==> src/rtl/microseq.sv <==
// Microprogram sequencer: selects the next control-store address from
// sequential, branch, decode, subroutine and loop sources.
module microseq #(
    parameter int AW      = 5,
    parameter int CCW     = 4,
    parameter int DEPTH   = 4,
    parameter int CW      = 8,
    parameter int RSTADDR = 0,
    localparam int CSW    = (CCW > 1) ? $clog2(CCW) : 1,
    localparam int SPW    = $clog2(DEPTH + 1)
) (
    input  logic           clock,
    input  logic           reset,
    input  logic           stall,
    input  logic [2:0]     nssel,
    input  logic [AW-1:0]  ib,
    input  logic [AW-1:0]  sb,
    input  logic [AW-1:0]  db,
    input  logic [CSW-1:0] ccsel,
    input  logic [CCW-1:0] cc,
    input  logic           ccpol,
    input  logic           ldcnt,
    input  logic [CW-1:0]  cntin,
    output logic [AW-1:0]  nextst,
    output logic [CW-1:0]  loopcnt,
    output logic [SPW-1:0] sp,
    output logic           stkerr
);

    localparam int IW  = (DEPTH > 1) ? $clog2(DEPTH) : 1;
    localparam int NCC = 1 << CSW;

    typedef enum logic [2:0] {
        NS_SEQ, NS_JMP, NS_IB, NS_SB, NS_BRC, NS_CALL, NS_RET, NS_LOOP
    } ns_mode_t;

    logic [AW-1:0]  stack [1 << IW];
    logic [NCC-1:0] cc_ext;
    logic           cond;
    logic [AW-1:0]  inc;
    logic [AW-1:0]  nxt;
    logic           full;
    logic           empty;
    logic           push;
    logic           pop;
    logic           err_set;
    logic           dec;
    ns_mode_t       mode;

    // Zero-extending cc makes unused selector codes read as a clear condition.
    assign cc_ext = NCC'(cc);
    assign cond   = cc_ext[ccsel] ^ ccpol;
    assign inc    = nextst + AW'(1);
    assign full   = (sp == SPW'(DEPTH));
    assign empty  = (sp == '0);
    assign mode   = ns_mode_t'(nssel);

    always_comb begin
        nxt     = inc;
        push    = 1'b0;
        pop     = 1'b0;
        err_set = 1'b0;
        dec     = 1'b0;
        case (mode)
            NS_SEQ:  nxt = inc;
            NS_JMP:  nxt = db;
            NS_IB:   nxt = ib;
            NS_SB:   nxt = sb;
            NS_BRC:  nxt = cond ? db : inc;
            NS_CALL: begin
                nxt = db;
                if (full) err_set = 1'b1;
                else      push    = 1'b1;
            end
            NS_RET: begin
                if (empty) begin
                    nxt     = AW'(RSTADDR);
                    err_set = 1'b1;
                end else begin
                    nxt = stack[IW'(sp - SPW'(1))];
                    pop = 1'b1;
                end
            end
            NS_LOOP: begin
                if (loopcnt != '0) begin
                    nxt = db;
                    dec = 1'b1;
                end
            end
        endcase
    end

    always_ff @(posedge clock) begin
        if (reset) begin
            nextst  <= AW'(RSTADDR);
            sp      <= '0;
            loopcnt <= '0;
            stkerr  <= 1'b0;
        end else if (!stall) begin
            nextst <= nxt;
            if (push)     sp <= sp + SPW'(1);
            else if (pop) sp <= sp - SPW'(1);
            if (err_set)  stkerr <= 1'b1;
            // A load wins over the loop decrement; the branch already used the old count.
            if (ldcnt)    loopcnt <= cntin;
            else if (dec) loopcnt <= loopcnt - CW'(1);
        end
    end

    // Stack entries are not reset; nothing reads them while sp is zero.
    always_ff @(posedge clock) begin
        if (!reset && !stall && push)
            stack[IW'(sp)] <= inc;
    end

endmodule

==> config.mk <==
export PLATFORM = ihp-sg13g2
export DESIGN_NAME = microseq
export DESIGN_NICKNAME = d
export VERILOG_FILES = /design/src/rtl/microseq.sv
export SDC_FILE = /design/constraint.sdc
export NUM_CORES = 1
export LEC_CHECK = 0
export ABC_AREA = 1
export BUFFER_PORTS_ARGS = -buffer_cell sg13g2_buf_2
export CORE_AREA = 18 18 126 129
export DETAILED_ROUTE_END_ITERATION = 8
export DIE_AREA = 0 0 144 147
export MAX_ROUTING_LAYER = Metal4
export PLACE_DENSITY = 0.52
export SLEW_MARGIN = 25
export SYNTH_ARGS = -nofsm -noshare
export SYNTH_HDL_FRONTEND = slang
export SYNTH_SLANG_ARGS = --single-unit
==> constraint.sdc <==
create_clock -name clock -period 1.6 [get_ports clock]
set_input_delay 0.4 -clock clock [delete_from_list [all_inputs] [get_ports clock]]
set_output_delay 0.4 -clock clock [all_outputs]
set_load 0.03 [all_outputs]
==> ihp-sg13g2_excerpts/config.mk <==
# Some lines of ihp-sg13g2/config.mk
# A value set with ?= is a default, which the design's own settings replace.
export DONT_USE_CELLS += \
sg13g2_lgcp_1 \
sg13g2_sighold \
sg13g2_slgcp_1 \
sg13g2_dfrbp_2
export IO_PLACER_V ?= Metal2
export IO_PLACER_H ?= Metal3
export MIN_ROUTING_LAYER    ?= Metal2
export MAX_ROUTING_LAYER    ?= Metal5
==> ihp-sg13g2_excerpts/tech.lef <==
# Some lines of ihp-sg13g2/lef/sg13g2_tech.lef
LAYER Metal2
  TYPE ROUTING ;
  DIRECTION VERTICAL ;
  PITCH 0.48 ;
  WIDTH 0.20 ;
END Metal2
LAYER Metal3
  TYPE ROUTING ;
  DIRECTION HORIZONTAL ;
  PITCH 0.42 ;
  WIDTH 0.20 ;
END Metal3
LAYER Metal4
  TYPE ROUTING ;
  DIRECTION VERTICAL ;
  PITCH 0.48 ;
  WIDTH 0.20 ;
END Metal4
LAYER Metal5
  TYPE ROUTING ;
  DIRECTION HORIZONTAL ;
  PITCH 0.42 ;
  WIDTH 0.20 ;
END Metal5
# Some lines of ihp-sg13g2/lef/sg13g2_stdcell.lef
SITE CoreSite
  CLASS CORE ;
  SIZE 0.48 BY 3.78 ;
END CoreSite
==> ihp-sg13g2_excerpts/setRC.tcl <==
# Some lines of ihp-sg13g2/setRC.tcl
# Resistance in kohm and capacitance in pF, per um of wire. Final timing uses extracted values instead.
set_layer_rc -layer Metal2 -resistance 2.53519E-03 -capacitance 1.69121E-04
set_layer_rc -layer Metal3 -resistance 1.54329E-03 -capacitance 1.82832E-04
set_layer_rc -layer Metal4 -resistance 6.31424E-04 -capacitance 1.66454E-04
set_layer_rc -layer Metal5 -resistance 6.84051E-04 -capacitance 8.57431E-05
set_wire_rc -signal -resistance 2.07259E-03 -capacitance 1.73072E-04
set_wire_rc -clock -resistance 2.48603E-03 -capacitance 1.44812E-04
==> ihp-sg13g2_excerpts/cells.lib <==
/* An excerpt, not the whole library; the values are those that the flow read. It holds, for a
   selection of cell families, the type with the most instances after synthesis (run 1). Some cells
   of the worst setup path after layout (run 1) are included. Delay tables are given for some arcs
   of that path. The other tables are samples, cut to their first index points. Everything else is
   left out. */
/* ihp-sg13g2/lib/sg13g2_stdcell_typ_1p20V_25C.lib */
library (sg13g2_stdcell_typ_1p20V_25C) {
  delay_model : table_lookup;
  capacitive_load_unit (1,pf);
  leakage_power_unit : "1pW";
  time_unit : "1ns";
  voltage_unit : "1V";
  input_threshold_pct_fall : 50;
  input_threshold_pct_rise : 50;
  nom_temperature : 25;
  nom_voltage : 1.2;
  output_threshold_pct_fall : 50;
  output_threshold_pct_rise : 50;
  slew_lower_threshold_pct_fall : 20;
  slew_lower_threshold_pct_rise : 20;
  slew_upper_threshold_pct_fall : 80;
  slew_upper_threshold_pct_rise : 80;
  operating_conditions (sg13g2_stdcell_typ_1p20V_25C) {
    process : 1;
    temperature : 25;
    voltage : 1.2;
  }
  lu_table_template (TIMING_DELAY_7x7ds1) {
    variable_1 : input_net_transition;
    variable_2 : total_output_net_capacitance;
  }
  power_lut_template (passive_POWER_7x1ds1) {
    variable_1 : input_transition_time;
  }
  cell (sg13g2_dfrbpq_1) {
    area : 48.9888;
    cell_leakage_power : 510.516;
    pin (Q) {
      direction : "output";
      function : "IQ";
    }
    pin (CLK) {
      direction : "input";
      capacitance : 0.00276968;
      rise_capacitance : 0.00296935;
      fall_capacitance : 0.00253673;
      internal_power () {
        rise_power (passive_POWER_7x1ds1) {
          index_1 ("0.0186, 0.0966");
          values ( \
            "0.0110468, 0.0106605" \
          );
        }
      }
    }
    pin (D) {
      direction : "input";
      capacitance : 0.00141962;
      rise_capacitance : 0.00140953;
      fall_capacitance : 0.00142972;
    }
    pin (RESET_B) {
      direction : "input";
      capacitance : 0.00508666;
      rise_capacitance : 0.00509659;
      fall_capacitance : 0.00507838;
    }
    ff (IQ,IQN) {
      clear : "RESET_B'";
      clocked_on : "CLK";
      next_state : "D";
    }
  }
  cell (sg13g2_nand2_1) {
    area : 7.2576;
    cell_leakage_power : 81.2456;
    pin (Y) {
      direction : "output";
      function : "!(A*B)";
      timing () {
        related_pin : "B";
        timing_sense : negative_unate;
        timing_type : combinational;
        cell_fall (TIMING_DELAY_7x7ds1) {
          index_1 ("0.0186, 0.0966, 0.174, 0.3294, 0.6408, 1.263, 2.5074");
          index_2 ("0.001, 0.0234, 0.039, 0.0648, 0.108, 0.18, 0.3");
          values ( \
            "0.0350609, 0.128175, 0.191859, 0.297118, 0.473446, 0.766725, 1.25585", \
            "0.0596944, 0.16506, 0.229528, 0.335047, 0.5114, 0.805367, 1.2942", \
            "0.0739712, 0.196359, 0.264002, 0.370969, 0.547623, 0.84148, 1.33094", \
            "0.0923331, 0.247586, 0.323694, 0.43819, 0.618674, 0.913244, 1.40263", \
            "0.116725, 0.327295, 0.421046, 0.55329, 0.750662, 1.05624, 1.54838", \
            "0.151386, 0.445147, 0.56843, 0.735453, 0.970356, 1.31214, 1.83084", \
            "0.202186, 0.606791, 0.781096, 1.00635, 1.30755, 1.72415, 2.31785" \
          );
        }
      }
    }
    pin (A) {
      direction : "input";
      capacitance : 0.00288593;
      rise_capacitance : 0.00292764;
      fall_capacitance : 0.00284422;
    }
    pin (B) {
      direction : "input";
      capacitance : 0.00297812;
      rise_capacitance : 0.00309603;
      fall_capacitance : 0.0028602;
    }
  }
  cell (sg13g2_nor2_1) {
    area : 7.2576;
    pin (Y) {
      direction : "output";
      function : "!(A+B)";
      timing () {
        related_pin : "B";
        timing_sense : negative_unate;
        timing_type : combinational;
        cell_fall (TIMING_DELAY_7x7ds1) {
          index_1 ("0.0186, 0.0966, 0.174, 0.3294, 0.6408, 1.263, 2.5074");
          index_2 ("0.001, 0.0234, 0.039, 0.0648, 0.108, 0.18, 0.3");
          values ( \
            "0.0219387, 0.0737406, 0.108211, 0.165142, 0.260506, 0.419373, 0.68405", \
            "0.0431965, 0.119781, 0.157191, 0.215366, 0.310773, 0.469518, 0.734276", \
            "0.0545436, 0.154157, 0.198188, 0.261703, 0.359724, 0.518755, 0.783124", \
            "0.0688692, 0.205559, 0.262306, 0.339533, 0.449556, 0.615191, 0.880689", \
            "0.0873237, 0.280785, 0.358076, 0.459941, 0.597672, 0.790102, 1.0737", \
            "0.10902, 0.384406, 0.495475, 0.63532, 0.822689, 1.06863, 1.40788", \
            "0.131103, 0.515321, 0.67762, 0.882984, 1.14255, 1.48329, 1.92656" \
          );
        }
      }
    }
    pin (A) {
      direction : "input";
      capacitance : 0.00304068;
      rise_capacitance : 0.00301218;
      fall_capacitance : 0.00306918;
    }
    pin (B) {
      direction : "input";
      capacitance : 0.00291906;
      rise_capacitance : 0.00299277;
      fall_capacitance : 0.00284534;
    }
  }
  cell (sg13g2_o21ai_1) {
    area : 9.072;
    cell_leakage_power : 126.64;
    pin (Y) {
      direction : "output";
      function : "!((A1+A2)*B1)";
    }
    pin (A1) {
      direction : "input";
      capacitance : 0.00337155;
      rise_capacitance : 0.00346418;
      fall_capacitance : 0.00327892;
    }
    pin (A2) {
      direction : "input";
      capacitance : 0.0033406;
      rise_capacitance : 0.00352754;
      fall_capacitance : 0.00315366;
    }
    pin (B1) {
      direction : "input";
      capacitance : 0.00320963;
      rise_capacitance : 0.00329962;
      fall_capacitance : 0.00311964;
    }
  }
}
**Word level (Yosys, flattened, before mapping)**

Memory sizes are Yosys's and may differ from the RTL's.
Cells that the tools add are included.

- Memories: 1
- Input bits: 37
- ROM bits: 0
- Output and inout port bits: 17
- RAM bits: 20
- Bits in latches: 0
- Bits in registers: 17
- Word-level logic and storage cells: 54

Memory list:

| name | depth | bits a word | rd ports | clocked after memory_dff | wr ports | line | source |
|---|---|---|---|---|---|---|---|
| stack | 4 | 5 | 1 | 0 | 1 | 37 | `logic [AW-1:0] stack [1 << IW];` |

- Magnitude comparators: 1
- Eq/ne operators: 8
- Add/subtract/negate cells: 4
- Reduce and logical (&&, ||, !) cells: 13
- Multiplexer cells: 21
- Shift operators: 0
- Bitwise gates (word level): 2
- Divide/modulo/power cells: 0
- $mul: 0

Operator list:

| cell | number |
|---|---|
| $pmux 5 s7 | 1 |
| $mux 8 | 2 |
| $eq 3x3->1 const B | 5 |
| $mux 5 | 3 |
| $mux 1 | 11 |
| $reduce_bool 8->1 | 1 |
| $sub 8x1->8 const B | 1 |
| $eq 3x2->1 const B | 2 |
| $logic_not 3->1 | 2 |
| $mux 3 | 2 |
| $reduce_and 2->1 | 3 |
| $add 5x1->5 const B | 1 |
| $reduce_bool 2->1 | 2 |
| $add 3x1->3 const B | 1 |
| $eq 3x1->1 const B | 1 |
| $lt 2x3->1 const B | 1 |
| $sub 3x1->3 const B | 1 |
| $bmux 1 s2 | 1 |
| $logic_and 1x1->1 | 2 |
| $logic_not 1->1 | 2 |
| $pmux 1 s2 | 1 |
| $reduce_or 2->1 | 1 |
| $not 1->1 | 1 |
| $xor 1x1->1 | 1 |

**Logic depth before layout (Yosys ltp)**

Gate-level depths: netlist (run 1).

- Depth after elaboration: 6
- Gate-level depth with buffers: 13
- Depth with buffers taken out: 13

**Worst setup path before layout (run 1)**

OpenSTA, ideal clock, no wires.

- Path type: input -> register
- Start: input nssel[0]
- End: memory stack[2][1]
- Library setup time: 123 ps
- Data arrival time: 1208 ps
- Required time: 1477 ps
- Buffers on the path: 0
- Path slack: 269 ps
- Stages on the path: 7
- Cell sequence: inv_1 nor3_1 nand2_1 inv_1 nand2_1 nor2_2 mux2_1

- Word-level cells in the longest chain between the ends: 5

Ends and longest elaborated chain:

| what | line | source |
|---|---|---|
| start, declared | 15 | `input logic [2:0] nssel,` |
| $eq 3x3->1 | 64 | `case (mode)` |
| $mux 1 | 64 |  |
| $logic_and 1x1->1 | 112 | `if (!reset && !stall && push)` |
| $mux 1 | 112 |  |
| $mux 1 (implied by the code) | 113 | `stack[IW'(sp)] <= inc;` |
| end, declared | 37 |  |

No other way between the ends.

**Worst setup path in the final report (run 1)**

- Start: register sp[0]
- End: register nextst[2]

- Word-level cells in the longest chain between the ends: 4
- Elaborated cells between the ends (all ways): 5
- Those cells by class: add/sub: 1; mux: 2; reduce/logical: 1; memory: 1

Ends and longest elaborated chain:

| what | line | source |
|---|---|---|
| start, declared | 26 | `output logic [SPW-1:0] sp,` |
| start signal, assigned | 101 | `if (push) sp <= sp + SPW'(1);` |
| start signal, assigned | 102 | `else if (pop) sp <= sp - SPW'(1);` |
| $sub 3x1->3 | n/a |  |
| $mem_v2 4x5 | n/a |  |
| $mux 5 * | 76 | `if (empty) begin` |
| $pmux 5 s7 * | 64 |  |
| end signal, assigned | 95 | `nextst <= AW'(RSTADDR);` |
| end signal, assigned | 100 | `nextst <= nxt;` |
| end, declared | 24 | `output logic [AW-1:0] nextst,` |

Mark *: on every way between the ends. The rest lies on a longest branch, timed or not.
A chain may end at the register's enable or synchronous reset.

**Cells and area after synthesis (run 1), for the excerpt's cell types**

Cells by type:

| library cell | number | area (um^2) |
|---|---|---|
| nand2_1 | 41 | 297.6 |
| dfrbpq_1 | 37 | 1812.6 |
| o21ai_1 | 25 | 226.8 |
| nor2_1 | 12 | 87.1 |
| types not in the excerpt (20) | 141 | 1433.0 |
| all cells | 256 | 3857.0 |

**Worst setup path after layout (run 1), arc by arc**

Loads are pin plus wire capacitance. Wire resistance can move a delay away from a plain table lookup.

- Path type: register -> register
- Launch clock arrival: 0.2253 ns

Arc by arc:

| library cell | timing arc | edges | input wire delay (ns) | input slew (ns) | fanout | output load (pF) | cell delay (ns) | arrival at the output (ns) |
|---|---|---|---|---|---|---|---|---|
| dfrbpq_1 | CLK->Q | rise->fall | 0.0000 | 0.0457 | 6 | 0.0269 | 0.2297 | 0.4550 |
| nor2_2 | A->Y | fall->rise | 0.0004 | 0.0881 | 8 | 0.0400 | 0.1820 | 0.6374 |
| inv_1 | A->Y | rise->fall | 0.0004 | 0.1795 | 3 | 0.0156 | 0.1180 | 0.7558 |
| o21ai_1 | A2->Y | fall->rise | 0.0001 | 0.0895 | 2 | 0.0067 | 0.1269 | 0.8829 |
| buf_1 | A->X | rise->rise | 0.0001 | 0.1068 | 5 | 0.0270 | 0.1617 | 1.0447 |
| a21oi_1 | B1->Y | rise->fall | 0.0003 | 0.1162 | 1 | 0.0046 | 0.0600 | 1.1050 |
| nor4_1 | D->Y | fall->rise | 0.0000 | 0.0611 | 1 | 0.0079 | 0.1676 | 1.2727 |
| nand2_1 | B->Y | rise->fall | 0.0001 | 0.1882 | 1 | 0.0041 | 0.0932 | 1.3660 |
| nor2b_1 | A->Y | fall->rise | 0.0000 | 0.0546 | 1 | 0.0055 | 0.0736 | 1.4396 |
| nor2_1 | B->Y | rise->fall | 0.0001 | 0.0676 | 1 | 0.0023 | 0.0392 | 1.4789 |

- Data arrival time: 1.4789 ns
- Required time: 1.7095 ns
- Path slack: 0.2306 ns

==> results of run 1 <==
==> sequential cells by signal, summed over array words and instances (netlist names) <==
name	cells
stack	20
loopcnt	8
stkerr	1
sp	3
nextst	5
==> per-layer routing <==
layer	up-vias	routed length, um	track usage (%)
Metal1	1074	-	-
Metal2	821	4620	14.2
Metal3	20	3650	8.92
Metal4	0	76	0
Metal5	-	0	-
==> metrics by stage <==
step                instances  util, %
global route              364     40.7
detailed placement        352     39.5
finish                    364     40.7
CTS                       364     40.7
floorplan                 292        -
global placement          352     39.5
==> layout by cell type (no fill, tap or decap), types with 11 or more instances in the layout <==
cell,n
buf_1,11
o21ai_1,25
tiehi,37
dfrbpq_1,37
inv_1,27
a21oi_1,23
mux2_1,17
nand2_1,41
nor2_1,12
buf_2,53
nand3_1,14
==> final cells by class <==
class	count	area share (%)
multi-input cells	189	38.7
flip-flops and latches	37	37.8
repair buffers	65	12.2
tie cells	37	5.60
clock buffers	9	2.72
inverters	24	2.72
clock inverters	3	0.340
==> worst max-delay path, delay by kind of cell (launching register included) <==
kind	cells	cell delay, ns
AOI/OAI and AO/OA	2	0.19
buffers and inverters	2	0.28
and+or+nand+nor	5	0.55
DFF	1	0.23
==> final timing paths <==
kind         cells after the start  slack (ns)    from   endpoint
max                              9        0.23   sp[0]  nextst[2]
min                              2        0.29  stkerr     stkerr
max reg2reg                      9        0.23   sp[0]  nextst[2]
min reg2reg                      2        0.29  stkerr     stkerr
==> logic make-up after synthesis <==
kind of cell | after synthesis | share of synthesized area, %
and+or+nand+nor | 108 | 23.7
AOI/OAI and AO/OA | 59 | 14.5
DFF | 37 | 47.0
buffers and inverters | 29 | 4.75
muxes | 17 | 8.00
xor gates and xnor gates | 5 | 1.88
other | 1 | 0.188
==> report_power, final <==
part / switching [mW] / internal (mW)
combinational: 0.158 / 0.114
clock: 0.227 / 0.212
sequential: 0.0350 / 1.34
==> impl_metrics.ini, run 1 <==
[worst_setup_path]
slowest_stage = dfrbpq_1
cp-start-kind = register
endpoint_kind = register
cp.required_ns = 1.71
cpPeakStageDelay_ns = 0.23
critPathArrivalTime_ns = 1.48
path_cells = nor2_2 > inv_1 > o21ai_1 > buf_1 > a21oi_1 > nor4_1 > nand2_1 > nor2b_1 > nor2_1
crit_type = reg -> reg
cp_max_fo = 8

[synth]
synth_most_common_cell = nand2_1
yosysTopAreaCellShare_pct = 47.0
netlist_area_um2 = 3860
syn_avg_cell_area_um2 = 15.1
yosysSeqAreaShare_pct = 47.0
yosys.area.top_type = dfrbpq_1
yosys-top-cells-area = dfrbpq_1 (47%), mux2_1 (8.0%), nand2_1 (7.7%), o21ai_1 (5.9%), a21oi_1 (5.4%)
synthDistinctLibCells = 24
synth_top_cells_by_count = nand2_1 (41), dfrbpq_1 (37), o21ai_1 (25), inv_1 (24), a21oi_1 (23)
synthCells = 256
ys.warnings.count = 1
ys.flop_type = dfrbpq_1
ys_seq_elements = 37

[floorplan]
ios = 54
tap_cells = 0
core_um2 = 11800
initial_utilization_pct = 32.7
die_w_um = 144
dieArea_um2 = 21200
row_count = 29
die_h_um = 147

[placement]
port_buffers = 53
place_area_um2 = 4650
dpl.hpwl_um = 6730
place_congestion = 0.628
post-place-ws_ns = 0.145

[timing]
whs_ns = 0.286
hold_viol_final = 0
skew_ns = 0.00779
tightest_slew_ns = 0.276
max_slew_margin_pct = 89.0
fmax_mhz = 730
rsz0062_at_grt = no
finalSetupViolations = 0
setup_slack_ns = 0.231
fin_crit_ns = 1.37
setup_tns_ns = 0
post-route-period-util_pct = 85.6
slew_violations = 0
fanout_violations = 0

[cells_and_area]
fill_cells = 782
multi_input_area_um2 = 1850
drive_gt1_share_pct = 19.5
antenna_cells = 0
nets = 400
finalInstanceArea_um2 = 4800
areaGrowthSynthToFinish_pct = 24.4
regArea_um2 = 1810

[cts]
numClockSinks = 37
cts_made_buffers = 9
clkTransAtPathRegs_ns = 0.05
ctsResizeCount = 0
clkLatencyLatePin_ns = 0.23
htree_levels = 3
clk_path_buf_depth = 2
cts_tree = done
cts_setup_buffers = 0
cts_root_buf = buf_4
hold_buffers = 0

[grt]
grt_pass1_vias = 2009
grt_start_max_net_pins = 9
antenna_found_initial = 0
grt_pass1_wl_um = 13000
overflow = 0
grt_use_total_pct = 7.83

[drt]
first_iter_violations = 62
via_count = 1915
finalWirelength_um = 8350
wl_per_cell_um = 22.9
firstDrtPassIters = 4
drc = 0
drtAntennaViolNets = 0
viasPerCell = 5.26

[power]
p_total_mw = 2.08
powerDensity_nw_per_um2 = 434
peakVddDrop_mv = 2.65
leakage_nw = 450

[worst_hold_path]
min_path_type = reg -> reg

[status]
status = finished clean

[run]
maxCapViolCount = 0
Note: power is estimated with default switching activity, not from simulation.
==> inputs of run 2 (changes only) <==
Clock period 1.6 ns to 1.7 ns, I/O delays scaled along.
==> run 2 against run 1 <==
Against the previous run: flip-flop and latch count did not move; sequential power fell by 6%; critical path depth fell by 3; global-route usage barely moved; final cell count fell by 0.82%; highest routed layer unchanged; sequential share of layout area rose by 0.29 points; register-to-register slack improved by 0.04 ns; critical endpoint is now sp[2]; clock power fell by 7.7%; die area did not move; hold slack improved by 0.00052 ns; largest cell class unchanged; largest power group unchanged; combinational power fell by 7.4%.
==> impl_metrics.ini, run 2 (synthesis gave the netlist of run 1 again) <==
[grt]
grt_pass1_vias = 2031
antenna_found_initial = 0
overflow = 0
grt_use_total_pct = 7.87
grt_pass1_wl_um = 13000
grt_start_max_net_pins = 9

[timing]
fin_crit_ns = 1.43
setup_tns_ns = 0
tightest_slew_ns = 0.387
hold_viol_final = 0
rsz0062_at_grt = no
fanout_violations = 0
fmax_mhz = 697
skew_ns = 0.00909
finalSetupViolations = 0
slew_violations = 0
post-route-period-util_pct = 84.4
max_slew_margin_pct = 84.6

[cts]
cts_root_buf = buf_4
clk_path_buf_depth = 2
cts_tree = done
numClockSinks = 37
clkTransAtPathRegs_ns = 0.05
htree_levels = 3
ctsResizeCount = 0
clkLatencyLatePin_ns = 0.23
cts_setup_buffers = 0
cts_made_buffers = 9
hold_buffers = 0

[power]
p_sw_share_pct = 19.8
pwr-share-comb_pct = 12.9
powerDensity_nw_per_um2 = 409
seqPwrFrac_pct = 66.3
leakage_nw = 449
pwr-share-clk_pct = 20.8
peakVddDrop_mv = 5.65
p_int_mw = 1.56
p_switching_mw = 0.386

[cells_and_area]
antenna_cells = 0
final_common_cell = buf_2
drive_gt1_share_pct = 19.7
final_cell_mix = buf_2 (54), nand2_1 (41), dfrbpq_1 (37), tiehi (37), inv_1 (27)
reg_top3 = stack: 20 flops, loopcnt: 8 flops, nextst: 5 flops
multi_input_area_um2 = 1850
nets = 397
stdcell_count = 361
areaGrowthSynthToFinish_pct = 23.4
regMostFlops = stack
regArea_um2 = 1810
largest_reg_flops = 20
fill_cells = 789

[worst_hold_path]
hold_depth = 2
min_path_type = reg -> reg

[floorplan]
ios = 54
row_count = 29
core_um2 = 11800
die_h_um = 147
initial_utilization_pct = 32.7
die_w_um = 144
tap_cells = 0
dieArea_um2 = 21200

[worst_setup_path]
cp.required_ns = 1.81
critical_path.startpoint = sp[0]
ff2ff_setup_slack_ns = 0.27
cp-start-kind = register
critical_path.top_delay_family = compound AO/OA/AOI/OAI gates
endpoint_kind = register
r2r-end = sp[2]
cpPeakStageDelay_ns = 0.30
slowest_stage = o21ai_1
critPathArrivalTime_ns = 1.54
r2r_start = sp[0]
rr_worst_depth = 6
crit_type = reg -> reg
path_buf_inv = 1
path_cells = nor2_2 > inv_1 > o21ai_1 > a21oi_1 > and3_1 > nor3_1
cp_max_fo = 8
endpoint = sp[2]
cp.depth = 6

[placement]
place_inst = 349
dpl.hpwl_um = 6670
port_buffers = 53
place_congestion = 0.633

[drt]
wl_per_cell_um = 22.9
firstDrtPassIters = 4
first_iter_violations = 82
drc = 0
finalWirelength_um = 8270
via_count = 1923
viasPerCell = 5.33
drtAntennaViolNets = 0

[status]
status = finished clean

[run]
maxCapViolCount = 0
## run 2: cell count changes in the layout (fill, tap and decap cells not counted)
| cell | change |
|---|---|
| buf_2 | +1 |
| buf_8 | -1 |
| buf_1 | -3 |
## run 2: metrics by stage
stage	area (um^2)	power (mW)	setup WS (ns)	hold slack, ns	utilization (%)
detailed placement	4610	1.56	0.169	0.276	39.1
floorplan	4120	1.46	0.344	0.268	-
CTS	4760	1.97	0.264	0.287	40.4
finish	4760	1.95	0.266	0.286	40.4
global route	4760	2.05	0.0688	0.321	40.4
global placement	4610	1.56	0.209	0.273	39.1
## run 2: worst register-to-register path, stage delays in order (launching register included)
cell and delay, ns:
dfrbpq_1 0.23, nor2_2 0.19, inv_1 0.12, o21ai_1 0.30, a21oi_1 0.28, and3_1 0.13
nor3_1 0.07
## run 2: layout make-up
class                      instances  area share, %
multi-input combinational        189           38.9
sequential                        37           38.1
timing repair buffer              62           11.5
tie                               37           5.64
clock buffer                       9           2.74
inverter                          24           2.74
clock inverter                     3          0.343
## run 2: layer usage
metal	share of wire, %	wire length (um)	GRT usage (%)	vias up
Metal5	0	0	-	-
Metal4	1.3	109	0	0
Metal3	43	3580	8.81	17
Metal2	55	4580	14.4	836
Metal1	-	-	-	1070
## run 2: how the worst min path moves through the flow
stage	from	endpoint	slack [ns]
after CTS	stkerr	stkerr	0.29
after floorplan	stack[1][0]	stack[1][0]	0.27
after global routing	stkerr	stkerr	0.32
after global placement	stkerr	stkerr	0.27
final	stkerr	stkerr	0.29
after detailed placement	stkerr	stkerr	0.28
## run 2: power by group through the flow
stage | logic, mW | registers, mW | clock network, mW
CTS | 0.253 | 1.29 | 0.427
finish | 0.251 | 1.29 | 0.406
global placement | 0.251 | 1.31 | 0
floorplan | 0.141 | 1.32 | 0
global route | 0.282 | 1.30 | 0.465
detailed placement | 0.251 | 1.31 | 0
==> inputs of run 3 (changes only) <==
Settings changed: PLACE_DENSITY 0.52 to 0.54.
Clock period 1.7 ns to 1.3 ns, I/O delays scaled along.
==> run 3 against run 2 <==
Against the previous run: core utilization up 2.3 points; via count up 5.0%; power up 33%; global-route usage about the same; register-to-register slack worse by 0.17 ns; non-clock buffer count up 24; final cell count up 6.6%; critical path depth up 3.
==> impl_metrics.ini, run 3 (synthesis gave the netlist of run 1 again) <==
[worst_setup_path]
critical_path.top_delay_family = simple AND/OR/NAND/NOR gates
cpPeakStageDelay_ns = 0.19
path_buf_inv = 0
critPathArrivalTime_ns = 1.31
crit_type = reg -> reg
cp_max_fo = 5
cp.required_ns = 1.41
cp-start-kind = register
endpoint_kind = register
slowest_stage = dfrbpq_2
path_cells = nor3_2 > nand3_1 > nor2_2 > nand3_1 > nand2b_1 > nand2_2 > nand2_1 > nor2b_1 > nor2b_1

[cts]
clkTransAtPathRegs_ns = 0.04
cts_tree = done
clk_path_buf_depth = 2
hold_buffers = 0
cts_root_buf = buf_4
clkLatencyLatePin_ns = 0.23
cts_made_buffers = 9
htree_levels = 3
numClockSinks = 37

[cells_and_area]
regMostFlops = stack
largest_reg_flops = 20
antenna_cells = 0
final_common_cell = buf_2
final_util_pct = 42.7
drive_gt1_share_pct = 21.8
areaGrowthSynthToFinish_pct = 30.4
reg_top3 = stack: 20 flops, loopcnt: 8 flops, nextst: 5 flops
nets = 421
final_cell_mix = buf_2 (56), tiehi (37), nand2_1 (36), dfrbpq_1 (36), inv_1 (27)

[grt]
grt_use_total_pct = 7.87
grt_pass1_wl_um = 13300
grt_pass1_vias = 2183
overflow = 0
grt_start_max_net_pins = 9
antenna_found_initial = 0

[timing]
fin_crit_ns = 1.20
tightest_slew_ns = 0.345
slew_violations = 0
fanout_violations = 0
setup_slack_ns = 0.0963
hold_viol_final = 0
max_slew_margin_pct = 86.2
skew_ns = 0.00630
rsz0062_at_grt = yes
post-route-period-util_pct = 92.6
finalSetupViolations = 0
whs_ns = 0.293
fmax_mhz = 831

[floorplan]
die_h_um = 147
die_w_um = 144
dieArea_um2 = 21200
tap_cells = 0
core_um2 = 11800
initial_utilization_pct = 32.7
row_count = 29
ios = 54

[drt]
via_count = 2019
viasPerCell = 5.24
firstDrtPassIters = 4
drtAntennaViolNets = 0
drc = 0
finalWirelength_um = 8350
first_iter_violations = 136
wl_per_cell_um = 21.7

[placement]
place_congestion = 0.635
dpl.hpwl_um = 6880
post-place-ws_ns = -0.0147
port_buffers = 53

[power]
powerDensity_nw_per_um2 = 514
leakage_nw = 440
peakVddDrop_mv = 4.33

[status]
status = finished clean

[worst_hold_path]
min_path_type = reg -> reg

[run]
maxCapViolCount = 0
==> run 3: cell types whose count changed in the layout (fill, tap and decap cells not counted) <==
cell / delta
buf_8: +4
nand2_1: -5
buf_1: +17
buf_4: +1
buf_2: +2
dfrbpq_1: -1
nand2_2: +5
dfrbpq_2: +1
==> run 3: what timing repair did <==
action / in CTS / in global routing
resized for setup: 0 / 7
setup buffers: 0 / 2
setup endpoints to repair: 0 / 12
==> run 3: path summary, 6_finish.rpt <==
path / end / slack (ns) / startpoint / depth (start not counted)
min reg2reg: stkerr / 0.29 / stkerr / 2
min: stkerr / 0.29 / stkerr / 2
max: nextst[4] / 0.1 / loopcnt[2] / 9
max reg2reg: nextst[4] / 0.1 / loopcnt[2] / 9
==> run 3: per-stage QoR <==
stage,total power [mW],TNS (ns),instances,area [um^2]
global placement,2.06,0,371,4840
floorplan,1.91,0,292,4120
detailed placement,2.06,-0.0213,371,4840
finish,2.58,0,385,5030
CTS,2.60,0,383,4990
global route,2.71,-0.445,385,5030
==> run 3: report_power, final <==
part / internal [mW] / switching [mW] / total (mW)
Sequential: 1.65 / 0.0366 / 1.68
Combinational: 0.157 / 0.207 / 0.363
Clock: 0.261 / 0.277 / 0.538
==> run 3: worst reg2reg max path, stage delays in order, from the launching register on <==
cell,delay (ns)
dfrbpq_2,0.19
nor3_2,0.11
nand3_1,0.15
nor2_2,0.08
nand3_1,0.15
nand2b_1,0.13
nand2_2,0.08
nand2_1,0.06
nor2b_1,0.08
nor2b_1,0.05
==> run 3: area by class of cell <==
class                      count  area [um^2]
sequential                    37         1810
timing repair buffer          86          798
multi-input combinational    189         1870
clock inverter                 3         16.3
clock buffer                   9          131
fill                         767         6760
tie                           37          269
inverter                      24          131
==> run 3: metal layers <==
layer	part of all wire, %	vias up	routed length (um)	global-route usage (%)
Metal2	55	885	4630	14.6
Metal5	0	-	0	-
Metal3	44	14	3680	8.71
Metal1	-	1120	-	-
Metal4	0.43	0	36	0
